$ cat src/rtl/traffic_pkg.sv
// traffic_pkg: shared state encoding, BCD constants and integer-to-BCD helper
package traffic_pkg;
    localparam logic [1:0] ST_GREEN  = 2'd0;
    localparam logic [1:0] ST_YELLOW = 2'd1;
    localparam logic [1:0] ST_ALLRED = 2'd2;
    localparam logic [3:0] BCD_MAX_DIGIT = 4'd9;
    localparam logic [7:0] BCD_ZERO = 8'h00;
    localparam logic [7:0] BCD_ONE  = 8'h01;
    function automatic logic [7:0] to_bcd(input int v);
        return {4'(v / 10), 4'(v % 10)};
    endfunction
endpackage

$ cat src/rtl/bcd_down_counter2.sv
// bcd_down_counter2: two-digit BCD down counter with load, decrement and is-one flag
module bcd_down_counter2
    import traffic_pkg::*;
#(
    parameter logic [7:0] RST_VAL = 8'h00
) (
    input  logic       clk_i,
    input  logic       rst_i,
    input  logic       load_i,
    input  logic [7:0] load_val_i,
    input  logic       dec_i,
    output logic [7:0] cnt_o,
    output logic       is_one_o
);
    logic [7:0] cnt_q, cnt_d;
    // load wins over decrement; units borrow from tens at zero, and 00 holds
    always_comb begin
        cnt_d = load_i ? load_val_i :
                (!dec_i || cnt_q == BCD_ZERO) ? cnt_q :
                (cnt_q[3:0] == 4'd0) ? {cnt_q[7:4] - 4'd1, BCD_MAX_DIGIT} :
                {cnt_q[7:4], cnt_q[3:0] - 4'd1};
    end
    // count register
    always_ff @(posedge clk_i) begin
        if (rst_i) cnt_q <= RST_VAL;
        else cnt_q <= cnt_d;
    end
    assign cnt_o    = cnt_q;
    assign is_one_o = cnt_q == BCD_ONE;
endmodule

$ cat src/rtl/traffic_phase_controller.sv
// traffic_phase_controller: round-robin N-way green/yellow/all-red sequencer with BCD countdown
module traffic_phase_controller
    import traffic_pkg::*;
#(
    parameter int NUM_DIR       = 4,
    parameter int GREEN_TIME    = 30,
    parameter int YELLOW_TIME   = 3,
    parameter int ALLRED_TIME   = 1,
    parameter int MIN_GREEN     = 5,
    parameter int TICKS_PER_SEC = 50000000
) (
    input  logic               CLK,
    input  logic               R,
    input  logic [NUM_DIR-1:0] Traffic,
    input  logic               Man,
    input  logic [2:0]         Man_Sel,
    output logic [NUM_DIR-1:0] Green,
    output logic [NUM_DIR-1:0] Yellow,
    output logic [2:0]         Phase,
    output logic [3:0]         Time_H,
    output logic [3:0]         Time_L
);
    localparam int PW = TICKS_PER_SEC > 1 ? $clog2(TICKS_PER_SEC) : 1;
    localparam logic [PW-1:0] PRESC_MAX = PW'(TICKS_PER_SEC - 1);
    localparam logic [7:0] GREEN_BCD  = to_bcd(GREEN_TIME);
    localparam logic [7:0] YELLOW_BCD = to_bcd(YELLOW_TIME);
    localparam logic [7:0] ALLRED_BCD = to_bcd(ALLRED_TIME);
    localparam logic [7:0] SKIP_BCD   = to_bcd(GREEN_TIME - MIN_GREEN);

    logic [PW-1:0]      presc_q, presc_d;
    logic               tick;
    logic [1:0]         state_q, state_d;
    logic [2:0]         phase_q, phase_d;
    logic [2:0]         tgt_q, tgt_d;
    logic               tgt_vld_q, tgt_vld_d;
    logic [7:0]         cnt;
    logic               cnt_one;
    logic               load;
    logic [7:0]         load_val;
    logic               dec;
    logic [2:0]         rr_nxt;
    logic [2:0]         nxt;
    logic [NUM_DIR-1:0] onehot;
    logic               in_green;
    logic               sel_ok;
    logic               man_hold;
    logic               man_go;
    logic               skip;

    assign tick     = presc_q == PRESC_MAX;
    assign presc_d  = tick ? '0 : presc_q + PW'(1);
    assign onehot   = NUM_DIR'(1) << phase_q;
    assign in_green = state_q == ST_GREEN;
    assign sel_ok   = int'(Man_Sel) < NUM_DIR;
    assign man_hold = Man & in_green & (!sel_ok | Man_Sel == phase_q);
    assign man_go   = Man & in_green & sel_ok & Man_Sel != phase_q;
    assign skip     = ~|(Traffic & onehot) & |(Traffic & ~onehot) & (cnt <= SKIP_BCD);
    assign nxt      = (Man & sel_ok) ? Man_Sel : (Man & tgt_vld_q) ? tgt_q : rr_nxt;

    bcd_down_counter2 #(.RST_VAL(GREEN_BCD)) u_timer (
        .clk_i      (CLK),
        .rst_i      (R),
        .load_i     (load),
        .load_val_i (load_val),
        .dec_i      (dec),
        .cnt_o      (cnt),
        .is_one_o   (cnt_one)
    );

    // nearest demanding approach after the current one, scanning far-to-near so the closest wins
    always_comb begin
        rr_nxt = phase_q == 3'(NUM_DIR - 1) ? 3'd0 : phase_q + 3'd1;
        for (int k = NUM_DIR - 1; k >= 1; k--)
            if (|(Traffic & (NUM_DIR'(1) << ((int'(phase_q) + k) % NUM_DIR))))
                rr_nxt = 3'((int'(phase_q) + k) % NUM_DIR);
    end

    // state, phase, manual target and prescaler registers
    always_ff @(posedge CLK) begin
        if (R) begin
            presc_q   <= '0;
            state_q   <= ST_GREEN;
            phase_q   <= 3'd0;
            tgt_q     <= 3'd0;
            tgt_vld_q <= 1'b0;
        end else begin
            presc_q   <= presc_d;
            state_q   <= state_d;
            phase_q   <= phase_d;
            tgt_q     <= tgt_d;
            tgt_vld_q <= tgt_vld_d;
        end
    end

    // next state and timer control; manual hold freezes green, otherwise expiry, manual cut or demand skip end it
    always_comb begin
        state_d   = state_q;
        phase_d   = phase_q;
        tgt_d     = tgt_q;
        tgt_vld_d = tgt_vld_q & Man;
        load      = 1'b0;
        load_val  = GREEN_BCD;
        dec       = 1'b0;
        if (tick) begin
            case (state_q)
                ST_GREEN: begin
                    if (!man_hold) begin
                        if (cnt_one || man_go || skip) begin
                            state_d  = ST_YELLOW;
                            load     = 1'b1;
                            load_val = YELLOW_BCD;
                            if (man_go) begin
                                tgt_d     = Man_Sel;
                                tgt_vld_d = 1'b1;
                            end
                        end else begin
                            dec = 1'b1;
                        end
                    end
                end
                ST_YELLOW: begin
                    state_d  = cnt_one ? ST_ALLRED : ST_YELLOW;
                    load     = cnt_one;
                    load_val = ALLRED_BCD;
                    dec      = !cnt_one;
                end
                ST_ALLRED: begin
                    if (cnt_one) begin
                        state_d   = ST_GREEN;
                        phase_d   = nxt;
                        tgt_vld_d = 1'b0;
                        load      = 1'b1;
                        load_val  = GREEN_BCD;
                    end else begin
                        dec = 1'b1;
                    end
                end
                default: begin
                    state_d  = ST_GREEN;
                    load     = 1'b1;
                    load_val = GREEN_BCD;
                end
            endcase
        end
    end

    // lamp and display outputs decoded from registered state
    always_comb begin
        Green  = in_green ? onehot : '0;
        Yellow = state_q == ST_YELLOW ? onehot : '0;
        Phase  = phase_q;
        {Time_H, Time_L} = cnt;
    end
endmodule

$ cat config.mk
export PLATFORM = ihp-sg13g2
export DESIGN_NAME = traffic_phase_controller
export DESIGN_NICKNAME = d
export VERILOG_FILES = /design/src/rtl/traffic_pkg.sv /design/src/rtl/bcd_down_counter2.sv /design/src/rtl/traffic_phase_controller.sv
export SDC_FILE = /design/constraint.sdc
export NUM_CORES = 1
export LEC_CHECK = 0
export BUFFER_PORTS_ARGS = -buffer_cell sg13g2_buf_2
export CAP_MARGIN = 40
export CORE_MARGIN = 20
export CORE_UTILIZATION = 55
export DETAILED_ROUTE_END_ITERATION = 10
export PLACE_DENSITY_LB_ADDON = 0.15
export REMOVE_ABC_BUFFERS = 1
export SLEW_MARGIN = 10
export SYNTH_ARGS = -nofsm -noshare
export SYNTH_HDL_FRONTEND = slang
export SYNTH_SLANG_ARGS = --single-unit
$ cat constraint.sdc
create_clock -name CLK -period 4.07 [get_ports CLK]
set_clock_uncertainty 0.15 [all_clocks]
set_input_delay 0 -clock CLK [delete_from_list [all_inputs] [get_ports CLK]]
set_output_delay 0 -clock CLK [all_outputs]
set_load 0.02 [all_outputs]
$ cat ihp-sg13g2_excerpts/config.mk
# From ihp-sg13g2/config.mk (excerpt)
# A value set with ?= is a default, which the design's own settings replace.
export DONT_USE_CELLS += \
sg13g2_lgcp_1 \
sg13g2_sighold \
sg13g2_slgcp_1 \
sg13g2_dfrbp_2
export MIN_ROUTING_LAYER    ?= Metal2
export MAX_ROUTING_LAYER    ?= Metal5
$ cat ihp-sg13g2_excerpts/tech.lef
# From ihp-sg13g2/lef/sg13g2_tech.lef (excerpt)
LAYER Metal2
  TYPE ROUTING ;
  DIRECTION VERTICAL ;
  PITCH 0.48 ;
  WIDTH 0.20 ;
END Metal2
LAYER Metal3
  TYPE ROUTING ;
  DIRECTION HORIZONTAL ;
  PITCH 0.42 ;
  WIDTH 0.20 ;
END Metal3
LAYER Metal4
  TYPE ROUTING ;
  DIRECTION VERTICAL ;
  PITCH 0.48 ;
  WIDTH 0.20 ;
END Metal4
LAYER Metal5
  TYPE ROUTING ;
  DIRECTION HORIZONTAL ;
  PITCH 0.42 ;
  WIDTH 0.20 ;
END Metal5
# From ihp-sg13g2/lef/sg13g2_stdcell.lef (excerpt)
SITE CoreSite
  CLASS CORE ;
  SIZE 0.48 BY 3.78 ;
END CoreSite
$ cat ihp-sg13g2_excerpts/setRC.tcl
# From ihp-sg13g2/setRC.tcl (excerpt)
# Resistance in kohm and capacitance in pF, per um of wire. Final timing uses extracted values instead.
set_layer_rc -layer Metal2 -resistance 2.53519E-03 -capacitance 1.69121E-04
set_layer_rc -layer Metal3 -resistance 1.54329E-03 -capacitance 1.82832E-04
set_layer_rc -layer Metal4 -resistance 6.31424E-04 -capacitance 1.66454E-04
set_layer_rc -layer Metal5 -resistance 6.84051E-04 -capacitance 8.57431E-05
set_wire_rc -signal -resistance 2.07259E-03 -capacitance 1.73072E-04
set_wire_rc -clock -resistance 2.48603E-03 -capacitance 1.44812E-04
$ cat ihp-sg13g2_excerpts/cells.lib
/* An excerpt, not the whole library; the values are those that the flow read. It holds, for a
   selection of cell families, the type with the most total area after synthesis of run 1. Some
   cells of the worst setup path after synthesis of run 1 are included. Delay tables are given for
   some arcs of that path. The other tables are samples, cut to their first index points. Everything
   else is left out. */
/* ihp-sg13g2/lib/sg13g2_stdcell_typ_1p20V_25C.lib */
library (sg13g2_stdcell_typ_1p20V_25C) {
  delay_model : table_lookup;
  capacitive_load_unit (1,pf);
  leakage_power_unit : "1pW";
  time_unit : "1ns";
  voltage_unit : "1V";
  input_threshold_pct_fall : 50;
  input_threshold_pct_rise : 50;
  nom_temperature : 25;
  nom_voltage : 1.2;
  output_threshold_pct_fall : 50;
  output_threshold_pct_rise : 50;
  slew_lower_threshold_pct_fall : 20;
  slew_lower_threshold_pct_rise : 20;
  slew_upper_threshold_pct_fall : 80;
  slew_upper_threshold_pct_rise : 80;
  operating_conditions (sg13g2_stdcell_typ_1p20V_25C) {
    process : 1;
    temperature : 25;
    voltage : 1.2;
  }
  lu_table_template (TIMING_DELAY_7x7ds1) {
    variable_1 : input_net_transition;
    variable_2 : total_output_net_capacitance;
  }
  power_lut_template (passive_POWER_7x1ds1) {
    variable_1 : input_transition_time;
  }
  cell (sg13g2_and2_1) {
    area : 9.072;
    pin (X) {
      direction : "output";
      function : "(A*B)";
      timing () {
        related_pin : "B";
        timing_sense : positive_unate;
        timing_type : combinational;
        cell_fall (TIMING_DELAY_7x7ds1) {
          index_1 ("0.0186, 0.0966, 0.174, 0.3294, 0.6408, 1.263, 2.5074");
          index_2 ("0.001, 0.0234, 0.039, 0.0648, 0.108, 0.18, 0.3");
          values ( \
            "0.0614448, 0.117965, 0.153018, 0.210706, 0.306659, 0.466508, 0.732921", \
            "0.0973659, 0.155017, 0.190214, 0.247848, 0.344, 0.503835, 0.770086", \
            "0.120862, 0.179861, 0.215178, 0.272913, 0.36892, 0.528953, 0.795142", \
            "0.154212, 0.216689, 0.252002, 0.309939, 0.406068, 0.566132, 0.832455", \
            "0.199945, 0.269128, 0.304506, 0.362277, 0.458214, 0.618285, 0.88465", \
            "0.256306, 0.336777, 0.373573, 0.431159, 0.526749, 0.68673, 0.952606", \
            "0.325908, 0.424188, 0.463893, 0.524454, 0.62005, 0.77953, 1.04597" \
          );
        }
      }
    }
    pin (A) {
      direction : "input";
      capacitance : 0.00254256;
      rise_capacitance : 0.00254437;
      fall_capacitance : 0.00254074;
    }
    pin (B) {
      direction : "input";
      capacitance : 0.00253612;
      rise_capacitance : 0.0025895;
      fall_capacitance : 0.00248274;
    }
  }
  cell (sg13g2_dfrbpq_1) {
    area : 48.9888;
    cell_leakage_power : 510.516;
    pin (Q) {
      direction : "output";
      function : "IQ";
      timing () {
        related_pin : "CLK";
        timing_sense : non_unate;
        timing_type : rising_edge;
        cell_rise (TIMING_DELAY_7x7ds1) {
          index_1 ("0.0186, 0.0966, 0.174, 0.3294, 0.6408, 1.263, 2.5074");
          index_2 ("0.001, 0.0234, 0.039, 0.0648, 0.108, 0.18, 0.3");
          values ( \
            "0.156312, 0.221556, 0.264872, 0.336742, 0.456284, 0.655461, 0.98727", \
            "0.193883, 0.259702, 0.303134, 0.374646, 0.494267, 0.693571, 1.02603", \
            "0.219552, 0.28525, 0.328671, 0.400172, 0.519756, 0.718981, 1.05283", \
            "0.258003, 0.323679, 0.367198, 0.438686, 0.558207, 0.75734, 1.0894", \
            "0.313349, 0.378983, 0.422406, 0.494019, 0.613563, 0.812697, 1.14462", \
            "0.389671, 0.455303, 0.498808, 0.570266, 0.689911, 0.889149, 1.22102", \
            "0.492522, 0.55849, 0.601935, 0.673454, 0.793027, 0.992345, 1.32417" \
          );
        }
      }
    }
    pin (CLK) {
      direction : "input";
      capacitance : 0.00276968;
      rise_capacitance : 0.00296935;
      fall_capacitance : 0.00253673;
      internal_power () {
        rise_power (passive_POWER_7x1ds1) {
          index_1 ("0.0186, 0.0966, 0.174");
          values ( \
            "0.0110468, 0.0106605, 0.0106869" \
          );
        }
      }
    }
    pin (D) {
      direction : "input";
      capacitance : 0.00141962;
      rise_capacitance : 0.00140953;
      fall_capacitance : 0.00142972;
    }
    pin (RESET_B) {
      direction : "input";
      capacitance : 0.00508666;
      rise_capacitance : 0.00509659;
      fall_capacitance : 0.00507838;
    }
    ff (IQ,IQN) {
      clear : "RESET_B'";
      clocked_on : "CLK";
      next_state : "D";
    }
  }
  cell (sg13g2_nand4_1) {
    area : 10.8864;
    cell_leakage_power : 91.5718;
    pin (Y) {
      direction : "output";
      function : "!(A*B*C*D)";
      timing () {
        related_pin : "D";
        timing_sense : negative_unate;
        timing_type : combinational;
        cell_fall (TIMING_DELAY_7x7ds1) {
          index_1 ("0.0186, 0.0966, 0.174, 0.3294, 0.6408, 1.263, 2.5074");
          index_2 ("0.001, 0.0234, 0.039, 0.0648, 0.108, 0.18, 0.3");
          values ( \
            "0.0829563, 0.26089, 0.383439, 0.585524, 0.924268, 1.4886, 2.429", \
            "0.108794, 0.289985, 0.412895, 0.615797, 0.954387, 1.51909, 2.45905", \
            "0.1265, 0.313436, 0.436884, 0.639755, 0.978807, 1.54337, 2.48389", \
            "0.15249, 0.354015, 0.480567, 0.684932, 1.02435, 1.58912, 2.53059", \
            "0.187634, 0.422377, 0.557601, 0.77073, 1.11463, 1.68012, 2.62139", \
            "0.228723, 0.531543, 0.685669, 0.918641, 1.28188, 1.86062, 2.80524", \
            "0.284925, 0.693449, 0.885356, 1.15815, 1.56272, 2.18255, 3.1595" \
          );
        }
      }
    }
    pin (A) {
      direction : "input";
      capacitance : 0.00287103;
      rise_capacitance : 0.00290247;
      fall_capacitance : 0.00283958;
    }
    pin (B) {
      direction : "input";
      capacitance : 0.00301034;
      rise_capacitance : 0.00310698;
      fall_capacitance : 0.00291369;
    }
    pin (C) {
      direction : "input";
      capacitance : 0.00302907;
      rise_capacitance : 0.00313842;
      fall_capacitance : 0.00291972;
    }
    pin (D) {
      direction : "input";
      capacitance : 0.00299934;
      rise_capacitance : 0.00312127;
      fall_capacitance : 0.00287742;
    }
  }
  cell (sg13g2_nor2_1) {
    area : 7.2576;
    cell_leakage_power : 82.9235;
    pin (Y) {
      direction : "output";
      function : "!(A+B)";
    }
    pin (A) {
      direction : "input";
      capacitance : 0.00304068;
      rise_capacitance : 0.00301218;
      fall_capacitance : 0.00306918;
    }
    pin (B) {
      direction : "input";
      capacitance : 0.00291906;
      rise_capacitance : 0.00299277;
      fall_capacitance : 0.00284534;
    }
  }
  cell (sg13g2_o21ai_1) {
    area : 9.072;
    cell_leakage_power : 126.64;
    pin (Y) {
      direction : "output";
      function : "!((A1+A2)*B1)";
    }
    pin (A1) {
      direction : "input";
      capacitance : 0.00337155;
      rise_capacitance : 0.00346418;
      fall_capacitance : 0.00327892;
    }
    pin (A2) {
      direction : "input";
      capacitance : 0.0033406;
      rise_capacitance : 0.00352754;
      fall_capacitance : 0.00315366;
    }
    pin (B1) {
      direction : "input";
      capacitance : 0.00320963;
      rise_capacitance : 0.00329962;
      fall_capacitance : 0.00311964;
    }
  }
  cell (sg13g2_xor2_1) {
    area : 14.5152;
    cell_leakage_power : 184.817;
    pin (X) {
      direction : "output";
      function : "(A^B)";
    }
    pin (A) {
      direction : "input";
      capacitance : 0.00574527;
      rise_capacitance : 0.00581365;
      fall_capacitance : 0.00567688;
    }
    pin (B) {
      direction : "input";
      capacitance : 0.00513561;
      rise_capacitance : 0.00521677;
      fall_capacitance : 0.00505445;
    }
  }
}
* Word-level counts from Yosys, hierarchy flattened
Index checks and enable logic that the tools add are counted.
** Storage, ports and cells
- Register bits :: 43
- Latch bits :: 0
- Memory bits (writable) :: 0
- Bits in read-only memories :: 0
- Input port bits :: 10
- Output and inout port bits :: 19
- Logic and storage cells :: 110
- Memories kept :: 0
** Cells by class
- $add $sub $neg :: 7
- $mul :: 0
- Div/mod/pow operators :: 0
- $lt $le $gt $ge :: 2
- Equality and inequality tests :: 11
- Shift-type cells :: 4
- Multiplexer cells :: 36
- Bitwise gates (word level) :: 19
- Reductions and logical operators :: 24
** Operator list (number)
- $shl 1x32->4 const A :: 3
- $mux 8 :: 4
- $add 26x1->26 const B :: 1
- $eq 26x26->1 const B :: 1
- $and 4x4->4 :: 5
- $reduce_or 4->1 :: 5
- $mux 3 :: 6
- $pmux 8 s2 :: 1
- $mux 1 :: 13
- $mux 6 :: 2
- $and 1x1->1 :: 8
- $eq 8x1->1 const B :: 1
- $le 8x6->1 const B :: 1
- $logic_not 8->1 :: 1
- $mux 2 :: 4
- $mux 4 :: 2
- $reduce_or 2->1 :: 4
- $sub 4x1->4 const B :: 2
- $pmux 1 s3 :: 2
- $pmux 2 s3 :: 1
- $reduce_and 5->1 :: 1
- $add 2x2->2 const B :: 2
- $logic_not 1->1 :: 4
- $logic_not 4->1 :: 1
- 22 further kinds :: 28

* Depth between registers and ports, before layout
Gate-level depths: netlist of run 1.
- Word-level depth :: 15
- Depth in mapped cells :: 8
- Depth with buffers taken out :: 7

* Hierarchy
A second synthesis of run 1 with hierarchy kept.
** Second synthesis, totals
- Cell total of the unflattened synthesis :: 319
- Area total of the unflattened synthesis :: 4897.0 um^2
** Modules (own cells, without submodules)
- traffic_phase_controller :: times used 1, cells each 257, area an instance 3951.6 um^2, sequential area each 1714.6 um^2
- bcd_down_counter2 :: times used 1, cells each 62, area an instance 945.3 um^2, sequential area each 391.9 um^2

* Worst setup path after synthesis of run 1
OpenSTA, ideal clock, no wires.
- Path kind :: flip-flop to flip-flop
- Start point :: register presc_q[0]
- End point :: register u_timer.cnt_q[7], in the netlist u_timer.cnt_o[7]
- Library setup time :: 0.117 ns
- Data arrival time :: 1.455 ns
- Data required time :: 3.803 ns
- Path slack :: 2.348 ns
- Cell stages (with the launch flop) :: 9
- Path buffers :: 1
- Period minus slack after synthesis :: 1.722 ns
- Path through :: dfrbpq_1 nand4_1 nor2_2 and4_1 buf_4 nand4_1 nor4_2 a21oi_1 and2_1
** On the way
- Longest elaborated chain between the ends :: 6
- Elaborated cells on any way between the ends :: 10
- Those cells by class :: eq/ne: 2; mux: 4; reduce/logical: 4
** RTL lines
- start, declared :: RTL line traffic_phase_controller.sv:30 : logic [PW-1:0] presc_q, presc_d;
- start signal, assigned :: RTL line traffic_phase_controller.sv:87 : presc_q <= presc_d;
- $eq 26x26->1 (*) :: RTL line traffic_phase_controller.sv:50 : assign tick = presc_q == PRESC_MAX;
- $mux 1 :: RTL line traffic_phase_controller.sv:104 : if (tick) begin
- $logic_not 1->1 :: RTL line bcd_down_counter2.sv:19 : (!dec_i || cnt_q == BCD_ZERO) ? cnt_q :
- $logic_or 1x1->1 :: RTL line bcd_down_counter2.sv:19
- $ne 2x1->1 (no source line)
- $reduce_and 2->1 (no source line)
- end signal, assigned :: RTL line bcd_down_counter2.sv:26 : else cnt_q <= cnt_d;
- end, declared :: RTL line bcd_down_counter2.sv:15 : logic [7:0] cnt_q, cnt_d;
Mark *: on every way between the ends. The rest lies on a longest branch, timed or not.
A chain may end at the register's enable or synchronous reset.

* Final worst setup path of run 1
- Start point :: register phase_q[1], in the netlist Phase[1]
- End point :: register phase_q[1], in the netlist Phase[1]
** On the way
- Longest elaborated chain between the ends :: 11
- Elaborated cells on any way between the ends :: 26
- Those cells by class :: add/sub: 4; eq/ne: 1; shift: 3; mux: 6; bitwise: 6; reduce/logical: 6
** RTL lines
- start, declared :: RTL line traffic_phase_controller.sv:33 : logic [2:0] phase_q, phase_d;
- start signal, assigned :: RTL line traffic_phase_controller.sv:89 : phase_q <= phase_d;
- $add 2x2->2 :: RTL line traffic_phase_controller.sv:74, traffic_phase_controller.sv:75
- $reduce_or 2->1 (no source line)
- $and 1x1->1 (no source line)
- $shl 1x32->4 :: RTL line traffic_phase_controller.sv:74 : if (|(Traffic & (NUM_DIR'(1) << ((int'(phase_q) + k) % NUM_DIR))))
- $and 4x4->4 :: RTL line traffic_phase_controller.sv:74
- $reduce_or 4->1 :: RTL line traffic_phase_controller.sv:74
- $mux 3 (2 in series) :: RTL line traffic_phase_controller.sv:74
- $mux 3 (*) :: RTL line traffic_phase_controller.sv:74
- $mux 3 (*) (2 in series) :: RTL line traffic_phase_controller.sv:58 : assign nxt = (Man & sel_ok) ? Man_Sel : (Man & tgt_vld_q) ? tgt_q : rr_nxt;
Marked as above.

* The excerpt's cells in the synthesized netlist of run 1
** Instances and area
- dfrbpq_1 :: number 43, area of all instances 2106.5 um^2
- nor2_1 :: number 46, area of all instances 333.8 um^2
- xor2_1 :: number 17, area of all instances 246.8 um^2
- o21ai_1 :: number 17, area of all instances 154.2 um^2
- nand4_1 :: number 13, area of all instances 141.5 um^2
- and2_1 :: number 8, area of all instances 72.6 um^2
- other types (24) :: number 164, area of all instances 1663.8 um^2
- total :: number 308, area of all instances 4719.2 um^2

* Slew, load and delay along the worst setup path after synthesis of run 1
OpenSTA, ideal clock, no wires.
** Start of the path
- Path kind :: flip-flop to flip-flop
- Clock arrival at the launching flip-flop :: 0.0000 ns
** Arc by arc
- dfrbpq_1 :: pins CLK to Q, edges rise to rise, input slew 0.0000 ns, fanout 5, load 0.0174 pF, cell delay 0.1951 ns
- nand4_1 :: pins D to Y, edges rise to fall, input slew 0.0802 ns, fanout 4, load 0.0170 pF, cell delay 0.2320 ns
- nor2_2 :: pins A to Y, edges fall to rise, input slew 0.2188 ns, fanout 6, load 0.0201 pF, cell delay 0.1579 ns
- and4_1 :: pins C to X, edges rise to rise, input slew 0.1208 ns, fanout 1, load 0.0039 pF, cell delay 0.1814 ns
- buf_4 :: pins A to X, edges rise to rise, input slew 0.0432 ns, fanout 8, load 0.0215 pF, cell delay 0.1008 ns
- nand4_1 :: pins A to Y, edges rise to fall, input slew 0.0395 ns, fanout 6, load 0.0209 pF, cell delay 0.2251 ns
- nor4_2 :: pins C to Y, edges fall to rise, input slew 0.2588 ns, fanout 2, load 0.0082 pF, cell delay 0.1908 ns
- a21oi_1 :: pins A2 to Y, edges rise to fall, input slew 0.1552 ns, fanout 1, load 0.0025 pF, cell delay 0.0944 ns
- and2_1 :: pins B to X, edges fall to fall, input slew 0.0514 ns, fanout 1, load 0.0014 pF, cell delay 0.0776 ns
** At the end point
- Data arrival time :: 1.4552 ns
- Data required time :: 3.8028 ns
- Path slack :: 2.3476 ns

==> flow_summary.json, run 1 <==
{
  "die_h_um": 132.6,
  "cts_root_buffer": "buf_4",
  "rows": 23,
  "grt_pass1_vias": 2352,
  "setup_viol": 0,
  "power.total_w": 0.0007994,
  "grt_pass1_wl_mm": 13.83,
  "worst_slack_ns": 1.799,
  "layout-drive-gt1-share": 0.1007,
  "drt_pre_antenna_iters": 4,
  "dp_cells": 384,
  "leakage_nw": 171.0,
  "design_area_um2": 5619,
  "cts-htree-levels": 3,
  "ys_ff_latch": 43,
  "grt_max_degree": 9,
  "critPathArrivalTime_ns": 2.23,
  "worst-path-max-fanout": 8,
  "dp_hpwl_mm": 6.484,
  "tightest_slew_ns": 0.3782,
  "synth.distinct_cells": 30,
  "die_x_um": 132.6,
  "holdCritPathClass": "primary input to flop",
  "max_cap_violations": 0,
  "reg2reg_slack_ns": 1.80,
  "drv_fanout": 0,
  "critical_path_class": "flop to flop",
  "r2r-end": "Phase[1]",
  "cp-startpoint": "Phase[1]",
  "synthCells": 308,
  "clock_latency_ns": 0.23,
  "routed_via_density": 5.779,
  "report.final.slew_viol_count": 0,
  "placed_area_um2": 5314,
  "netlist_area_um2": 4719,
  "yosys_warnings": 1,
  "fin_crit_sh": 0.5580,
  "ctsResizeCount": 0,
  "io_buffers": 28,
  "path_clk_slew_ns": 0.05,
  "cts_buffer_depth": 2,
  "slew-limit-headroom": 0.8492,
  "yosysSeqAreaShare": 0.4464,
  "core_area_um2": 8012,
  "grt_usage": 0.06776,
  "crit_required_ns": 4.03,
  "r2r_cells": 11,
  "clock-sinks": 43,
  "finalHoldViolations": 0,
  "crit_end": "Phase[1]",
  "antenna_found_initial": 0,
  "grt_overflow": 0,
  "start_util": 0.5890,
  "gp_congestion": 0.4923,
  "drc": 0,
  "antenna_left": 0,
  "cts_buffers": 9,
  "status": "complete, no violations",
  "power.density_nw_per_um2": 142.3,
  "area_growth_pct": 19.07,
  "vias": 2352,
  "diodes": 0,
  "fin_cells": 407,
  "cp-end-kind": "flop",
  "wl_mm": 8.411,
  "fmax_ghz": 0.4403,
  "preCtsSetupSlack_ns": 2.090,
  "detailedRoute.firstIterationViolations": 137,
  "wl_per_cell_um": 20.67,
  "syn_avg_cell_area_um2": 15.32,
  "fin_crit_ns": 2.271,
  "setup_tns_ns": 0,
  "grt_setup_unrepaired": "no",
  "crit_path_start_kind": "flop",
  "layout.nets": 414,
  "rr_startpoint": "Phase[1]",
  "die_area_um2": 17590,
  "num_tap_cells": 0,
  "cts_tree": "built",
  "peakVddDrop_uv": 1061,
  "ios": 29
}
==> logic make-up (layout without fill, tap and decap cells) <==
logic type	count (synthesis)	in the layout	synth area share
muxes	5	5	0.01922
xor gates and xnor gates	30	30	0.09227
buffers and inverters	23	80	0.03191
AOI/OAI and AO/OA	40	40	0.08688
other	1	43	0.001538
DFF	43	43	0.4464
and+or+nand+nor	166	166	0.3218
==> layout by cell type, fill, tap and decap left out, drive strengths merged, types with 4 or more instances in the layout <==
| cell | count |
|---|---|
| a21o | 5 |
| a21oi | 12 |
| a221oi | 5 |
| and2 | 8 |
| and4 | 4 |
| buf | 53 |
| dfrbpq | 43 |
| dlygate4sd3 | 9 |
| inv | 18 |
| mux2 | 5 |
| nand2 | 16 |
| nand2b | 13 |
| nand3 | 15 |
| nand3b | 5 |
| nand4 | 13 |
| nor2 | 47 |
| nor2b | 6 |
| nor3 | 22 |
| nor4 | 10 |
| o21ai | 17 |
| tiehi | 43 |
| xnor2 | 13 |
| xor2 | 17 |
==> synthesized netlist by cell type <==
cell / count / share of area
xor2_1: 17 / 0.052
and4_1: 4 / 0.012
nor2_1: 46 / 0.071
a22oi_1: 1 / 0.0023
dfrbpq_1: 43 / 0.45
a21oi_1: 12 / 0.023
a21o_1: 5 / 0.013
or4_1: 1 / 0.0031
nor4_2: 2 / 0.0092
or2_1: 3 / 0.0058
nand3b_1: 5 / 0.013
and3_1: 3 / 0.0081
nand3_1: 15 / 0.029
nand2_1: 16 / 0.025
nor2b_1: 5 / 0.0096
mux2_1: 5 / 0.019
xnor2_1: 13 / 0.040
buf_1: 9 / 0.014
tiehi: 1 / 0.0015
nor2b_2: 1 / 0.0027
a221oi_1: 5 / 0.015
nor2_2: 1 / 0.0023
buf_4: 1 / 0.0031
and2_1: 8 / 0.015
nand4_1: 13 / 0.030
inv_1: 13 / 0.015
o21ai_1: 17 / 0.033
nor4_1: 8 / 0.018
nand2b_1: 13 / 0.025
nor3_1: 22 / 0.042
==> stage by stage <==
step           hold slack, ns  utilization
2_1_floorplan        -0.09728            -
3_3_place_gp          0.05133       0.6633
3_5_place_dp          0.05732       0.6633
4_1_cts               0.05866       0.7013
5_1_grt               0.09793       0.7013
6_report              0.06992       0.7013
==> cell type report <==
cell class              count  area [µm²]
flip-flops and latches     43        2107
inverters                  13       70.76
multi-input cells         241        2455
repair buffers             53       517.1
clock inverters             5       27.22
tie cells                  43       312.1
clock buffers               9       130.6
fillers                   400        2393
==> critical path, cell delays in order (launching register included) <==
cell and delay (ns):
dfrbpq_1 0.20, buf_1 0.15, buf_1 0.15, buf_1 0.18, nand2_1 0.16, nor3_1 0.12, nor2_1 0.06, o21ai_1 0.09
o21ai_1 0.07, dlygate4sd3_1 0.38, a21oi_1 0.07, dlygate4sd3_1 0.37
==> layer usage <==
metal | up-vias | wire length [µm] | part of all wire | global-route usage
Metal4 | 0 | 158 | 0.019 | 0
Metal3 | 35 | 3643 | 0.43 | 0.1048
Metal1 | 1255 | - | - | -
Metal2 | 1062 | 4610 | 0.55 | 0.1749
Metal5 | - | 0 | 0 | 0
==> sequential cells by signal (all words and copies together) (netlist names) <==
signal and flops:
u_timer.cnt_o 8, tgt_vld_q 1, state_q 2, tgt_q 3, Phase 3, presc_q 26
==> timing repair <==
item | 4_1_cts | 5_1_grt
setup buffers | 0 | 0
endpoints found under the hold margin | 19 | 0
hold buffers | 9 | 0
==> worst min-delay path by stage <==
| stage | startpoint | endpoint | depth (start not counted) |
|---|---|---|---|
| floorplan | R | Phase[2] | 1 |
| global placement | Man_Sel[1] | tgt_q[1] | 3 |
| detailed placement | Man_Sel[1] | tgt_q[1] | 3 |
| CTS | Man_Sel[2] | Phase[2] | 5 |
| global route | Man_Sel[2] | Phase[2] | 5 |
| finish | Man_Sel[2] | Phase[2] | 5 |
==> where the power goes <==
group | total (W) | switching [W] | internal (W)
sequential | 0.000576 | 0.00000379 | 0.000572
combinational | 0.0000389 | 0.0000226 | 0.0000162
clock | 0.000185 | 0.0000995 | 0.0000851
total | 0.000799 | 0.000126 | 0.000673
Note: power is estimated with default switching activity, not from simulation.
==> inputs of run 2 (changes only) <==
ABC_AREA = 1   (was unset)
CORE_UTILIZATION = 53   (was 55)
clock period = 2 ns   (was 4.07 ns; I/O delays follow)
==> run 2 against run 1 <==
Effect of this change:
- hold slack got worse by 0.0066 ns
- synthesized cell count up 15%
- routed wire length down 2.9%
- sequential cell count is the same
- non-clock buffer count shrank 2
- register-to-register slack got worse by 1.7 ns
- sequential share of layout area is 0.28 points higher
- total power up 99%
- worst setup slack worse by 1.7 ns
- largest power group unchanged
- critical path depth shrank 1
- die area grew 1.6%
- global-route usage decreased by 0.25 points
==> flow_summary.json, run 2 <==
{
  "status": "complete, no violations",
  "start_util": 0.5505,
  "grt_pass1_vias": 2466,
  "syn_avg_cell_area_um2": 13.10,
  "ys_ff_latch": 43,
  "layout.nets": 467,
  "largest_reg_flops": 26,
  "fmax_ghz": 0.5310,
  "cts_tree": "built",
  "area_growth_pct": 19.94,
  "p_int_w": 0.001353,
  "rows": 24,
  "cts_buffers": 9,
  "die_area_um2": 17870,
  "slew-limit-headroom": 0.8724,
  "power.total_w": 0.001590,
  "wl_per_cell_um": 17.75,
  "mostFrequentLayoutCell": "nor2_1",
  "setup_viol": 0,
  "yosys.area_share.simple": 0.3874,
  "antenna_left": 0,
  "cp-end-kind": "flop",
  "synthTopCellsByArea": "dfrbpq_1, nor2_1, nand2_1",
  "io_buffers": 28,
  "critPathMaxStageDelay_ns": 0.23,
  "grt_pass1_wl_mm": 13.49,
  "top_register": "presc_q",
  "grt_setup_unrepaired": "yes",
  "yosys-top-cells-count": "nor2_1, nand2_1, inv_1",
  "vias": 2478,
  "worst_slack_ns": 0.1169,
  "num_tap_cells": 0,
  "gp_congestion": 0.4759,
  "grt_max_degree": 9,
  "cts-htree-levels": 3,
  "crit_path_start_kind": "flop",
  "synth-xor-area-share": 0.009364,
  "synthCells": 355,
  "wl_mm": 8.166,
  "setup_tns_ns": 0,
  "fin_crit_ns": 1.883,
  "drv_fanout": 0,
  "holdCritPathClass": "primary input to flop",
  "synth_comb_area_leader": "simple AND/OR/NAND/NOR gates",
  "pwr-share-clk": 0.232,
  "synth-main-ff-cell": "dfrbpq_1",
  "synth_compound_area_frac": 0.08269,
  "preCtsSetupSlack_ns": 0.1304,
  "muxShareOfSynthArea": 0,
  "final_cell_mix": "nor2_1, inv_1, nand2_1",
  "n_fill_cell": 467,
  "routed_via_density": 5.387,
  "synth.distinct_cells": 30,
  "critPathSlowestCell": "nor3_2",
  "diodes": 0,
  "power.density_nw_per_um2": 285.1,
  "ios": 29,
  "fin_crit_sh": 0.9416,
  "detailedRoute.firstIterationViolations": 196,
  "critPathArrivalTime_ns": 1.85,
  "drc": 0,
  "dp_hpwl_mm": 6.403,
  "drt_pre_antenna_iters": 5,
  "grt_overflow": 0,
  "layout-drive-gt1-share": 0.1152,
  "switchingPower_w": 0.0002363,
  "sequentialPowerShare": 0.729,
  "report.final.slew_viol_count": 0,
  "clock_latency_ns": 0.23,
  "tightest_slew_ns": 0.3199,
  "synth_most_common_cell": "nor2_1",
  "grt_usage": 0.06528,
  "max_cap_violations": 0,
  "critical_path_class": "flop to flop",
  "yosys_warnings": 1,
  "cp_cell_sequence": "nand3_1 > nor3_2 > nand4_1 > nor3_2 > nand4_1 > nor3_2 > buf_1 > nand4_1 > nand2_1 > nor2b_2",
  "path_delay_family": "simple AND/OR/NAND/NOR gates",
  "yosys.area.top_type": "dfrbpq_1",
  "path_buf_inv": 1,
  "path_clk_slew_ns": 0.05,
  "die_x_um": 133.7,
  "cts_buffer_depth": 2,
  "comb_power_share": 0.039,
  "worst-path-max-fanout": 5,
  "peakVddDrop_uv": 2895,
  "whs_ns": 0.06333,
  "leakage_nw": 195.2,
  "synthDominantCellAreaShare": 0.4530,
  "finalHoldViolations": 0,
  "clock-sinks": 43,
  "die_h_um": 133.7,
  "antenna_found_initial": 0,
  "p_sw_frac": 0.1486,
  "core_area_um2": 8448,
  "yosysSeqAreaShare": 0.4530,
  "netlist_area_um2": 4650,
  "cts_root_buffer": "buf_4",
  "crit_required_ns": 1.97
}
-- run 2: cell count changes in the layout (fill, tap and decap cells not counted), moves of 9 or more --
cell,change
xnor2_1,-10
inv_1,+39
nand2_1,+36
nor2_1,+25
nor3_1,+9
xor2_1,-17
nand2b_1,-9
-- run 2: area by class of cell --
class / instances / area, µm² / share of cell area
multi-input combinational: 256 / 2237 / 0.4011
sequential: 43 / 2107 / 0.3777
timing repair buffer: 51 / 473.6 / 0.08491
tie: 43 / 312.1 / 0.05595
inverter: 53 / 290.3 / 0.05205
clock buffer: 9 / 130.6 / 0.02342
clock inverter: 5 / 27.22 / 0.004880
-- run 2: cell families (layout without fill, tap and decap cells) --
group	count (synthesis)	after routing
and+or+nand+nor	214	214
buffers and inverters	55	118
AOI/OAI and AO/OA	39	39
DFF	43	43
xor gates and xnor gates	3	3
other	1	43
-- run 2: repair_timing --
item	CTS	global route
gates resized for setup	0	2
setup buffers	0	8
setup endpoints to repair	0	24
endpoints found under the hold margin	15	0
hold buffers	5	0
-- run 2: worst paths after layout --
check	startpoint	depth (start not counted)	end	slack [ns]
worst max-delay path	presc_q[0]	10	presc_q[25]	0.12
worst min-delay path	Traffic[1]	7	Phase[2]	0.06
worst max register to register	presc_q[0]	10	presc_q[25]	0.12
worst min register to register	presc_q[0]	1	presc_q[0]	0.14
-- run 2: power by group through the flow --
stage / Clock [W] / Sequential (W) / Combinational (W)
floorplan: 0 / 0.00117 / 0.0000328
global placement: 0 / 0.00117 / 0.0000521
detailed placement: 0 / 0.00118 / 0.0000524
CTS: 0.000387 / 0.00116 / 0.0000590
global route: 0.000416 / 0.00116 / 0.0000684
finish: 0.000369 / 0.00116 / 0.0000613
-- run 2: worst register-to-register path, stage by stage, from the launching register on --
cell and delay [ns]:
dfrbpq_1 0.21, nand3_1 0.12, nor3_2 0.16, nand4_1 0.21
nor3_2 0.16, nand4_1 0.22, nor3_2 0.23, buf_1 0.13
nand4_1 0.09, nand2_1 0.06, nor2b_2 0.03
-- run 2: per-layer routing --
layer	share of wire	vias up	GRT usage	wire [µm]
Metal5	0	-	0	0
Metal4	0.028	0	0	229
Metal2	0.56	1077	0.1723	4599
Metal3	0.41	48	0.09846	3337
Metal1	-	1353	-	-
-- run 2: stage by stage --
stage	util	cells	instance area, µm²
4_1_cts	0.6516	452	5505
6_report	0.6602	460	5577
3_3_place_gp	0.6233	433	5265
2_1_floorplan	-	395	4939
5_1_grt	0.6602	460	5577
3_5_place_dp	0.6233	433	5265
==> inputs of run 3 (changes only) <==
CORE_UTILIZATION = 42   (was 53)
SYNTH_HIERARCHICAL = 1   (was unset)
==> run 3 against run 2 <==
Effect of this change:
- via count rose by 9.4%
- clock power about the same
- maximum frequency fell by 0.76%
- critical path depth grew 5
- hold slack better by 0.037 ns
- synthesized area up 7.8%
- core utilization is 13 points lower
- sequential cell count unchanged
- total power is 0.22% higher
- sequential share of layout area shrank 3.1 points
- sequential power hardly changed
- critical endpoint is now u_timer/cnt_o[7]
==> flow_summary.json, run 3 <==
{
  "status": "complete, no violations",
  "synth_most_common_cell": "nor2_1",
  "clock_latency_ns": 0.22,
  "cts_buffer_depth": 2,
  "r2r-end": "u_timer/cnt_o[7]",
  "cp_cell_sequence": "nand2_2 > nor2_2 > nand4_1 > nor4_2 > nand2_2 > nor2_2 > inv_2 > o21ai_1 > buf_1 > inv_2 > nand2b_2 > nand2_2 > nor2b_2 > nand2_1 > nor2b_2",
  "drc": 0,
  "design_area_um2": 6100,
  "cts-htree-levels": 3,
  "vias": 2712,
  "synth-main-ff-cell": "dfrbpq_1",
  "cp_common_cell": "nand2_2",
  "peakVddDrop_uv": 2692,
  "io_buffers": 28,
  "whs_ns": 0.1006,
  "fmax_ghz": 0.5270,
  "final_util": 0.5289,
  "gp_congestion": 0.4531,
  "rr_startpoint": "presc_q[12]",
  "largest_reg_flops": 26,
  "antenna_left": 0,
  "tightest_slew_ns": 0.3456,
  "synthCells": 396,
  "die_x_um": 149.3,
  "use_metal4": 0,
  "synthDominantCellAreaShare": 0.4202,
  "synth.distinct_cells": 29,
  "cp-end-kind": "flop",
  "critical_path_class": "flop to flop",
  "setup_viol": 0,
  "fin_crit_sh": 0.9488,
  "core_area_um2": 11530,
  "max_cap_violations": 0,
  "yosysSeqAreaShare": 0.4202,
  "holdCritPathClass": "primary input to flop",
  "cts_buffers": 9,
  "num_tap_cells": 0,
  "metal2_usage": 0.1479,
  "netlist_area_um2": 5013,
  "holdPathEnd": "Phase[2]",
  "detailedRoute.firstIterationViolations": 187,
  "syn_avg_cell_area_um2": 12.66,
  "top_register": "presc_q",
  "dp_hpwl_mm": 7.064,
  "cts_root_buffer": "buf_4",
  "wl_mm": 8.935,
  "holdPathStages": 7,
  "drv_fanout": 0,
  "grt_max_degree": 9,
  "yosys.area.top_type": "dfrbpq_1",
  "ys_ff_latch": 43,
  "rows": 28,
  "clock-sinks": 43,
  "yosys_warnings": 4,
  "antenna_found_initial": 0,
  "diodes": 0,
  "layout.nets": 522,
  "worst-path-max-fanout": 5,
  "placed_area_um2": 5717,
  "power.density_nw_per_um2": 261.2,
  "routed_via_density": 5.266,
  "start_util": 0.4347,
  "die_area_um2": 22280,
  "path_clk_slew_ns": 0.05,
  "area_growth_pct": 21.68,
  "grt-busiest-layer": "Metal2",
  "grt_overflow": 0,
  "grt_usage": 0.05648,
  "layout-drive-gt1-share": 0.1592,
  "r2r_cells": 15,
  "yosys-top-cells-count": "nor2_1, inv_1, nand2_1",
  "drt_pre_antenna_iters": 4,
  "die_h_um": 149.3,
  "synthTopCellsByArea": "dfrbpq_1, nor2_1, nand2_1",
  "finalHoldViolations": 0,
  "critPathArrivalTime_ns": 1.86,
  "reg2reg_slack_ns": 0.10,
  "ios": 29,
  "final_cell_mix": "inv_1, nor2_1, nand2_1",
  "crit_path_start_kind": "flop",
  "report.final.slew_viol_count": 0,
  "cts_tree": "built",
  "use_metal3": 0.08565,
  "crit_required_ns": 1.97,
  "slew-limit-headroom": 0.8622,
  "grt_pass1_wl_mm": 14.47,
  "min_from": "Traffic[1]",
  "leakage_nw": 360.4,
  "critPathSlowestCell": "dfrbpq_2",
  "mostFrequentLayoutCell": "inv_1",
  "n_fill_cell": 688,
  "wl_per_cell_um": 17.35,
  "critPathMaxStageDelay_ns": 0.21,
  "fin_crit_ns": 1.898,
  "grt_pass1_vias": 2641
}
## run 3: metal layers
layer | vias up | routed length (µm)
Metal1 | 1508 | -
Metal2 | 1151 | 4766
Metal3 | 53 | 3898
Metal4 | 0 | 270
Metal5 | - | 0
## run 3: per-stage QoR
stage / worst slack, ns / power (W) / std cells / TNS (ns)
2_1_floorplan: 0.004026 / 0.001209 / 438 / 0
6_report: 0.1025 / 0.001593 / 515 / 0
3_5_place_dp: 0.01862 / 0.001228 / 491 / 0
5_1_grt: -0.02101 / 0.001657 / 515 / -0.02101
3_3_place_gp: 0.1077 / 0.001228 / 491 / 0
4_1_cts: 0.004179 / 0.001610 / 511 / 0
## run 3: cells by family after synthesis
family | after synthesis | share of synthesized area
AND/OR/NAND/NOR | 229 | 0.3873
buffers and inverters | 68 | 0.08216
AO/OA/AOI/OAI | 49 | 0.09443
flip-flops | 43 | 0.4202
XOR/XNOR | 4 | 0.01158
other | 3 | 0.004343
## run 3: power breakdown
group / switching, W / internal, W
clock: 0.000197 / 0.000173
sequential: 0.00000153 / 0.00116
combinational: 0.0000387 / 0.0000241
## run 3: worst max path at each step
stage / startpoint / endpoint / slack, ns
after floorplan: presc_q[0] / u_timer/cnt_o[6] / 0.004
after global placement: presc_q[13] / u_timer/cnt_o[7] / 0.11
after detailed placement: presc_q[13] / u_timer/cnt_o[7] / 0.02
after CTS: presc_q[13] / u_timer/cnt_o[7] / 0.004
after global routing: presc_q[12] / u_timer/cnt_o[7] / -0.02
final: presc_q[12] / u_timer/cnt_o[7] / 0.10
## run 3: layout make-up
| class | instances | area [µm²] | area share |
|---|---|---|---|
| Timing Repair Buffer | 63 | 582.4 | 0.09548 |
| Tie cell | 47 | 341.1 | 0.05592 |
| Sequential cell | 43 | 2117 | 0.3471 |
| Inverter | 66 | 370.1 | 0.06068 |
| Clock inverter | 5 | 27.22 | 0.004462 |
| Clock buffer | 9 | 130.6 | 0.02142 |
| Multi-Input combinational cell | 282 | 2531 | 0.4149 |
## run 3: critical path: cells and delay by family, from the launching register on
kind / cells / cell delay, ns
simple gates: 11 / 1.09
buf+inv: 3 / 0.22
flops: 1 / 0.21
compound gates: 1 / 0.15
## run 3: timing repair
action / in CTS / in global routing
endpoints found under the hold margin: 23 / 0
setup buffers: 0 / 4
hold buffers: 6 / 0
gates resized for setup: 0 / 28
endpoints found under the setup margin: 0 / 8
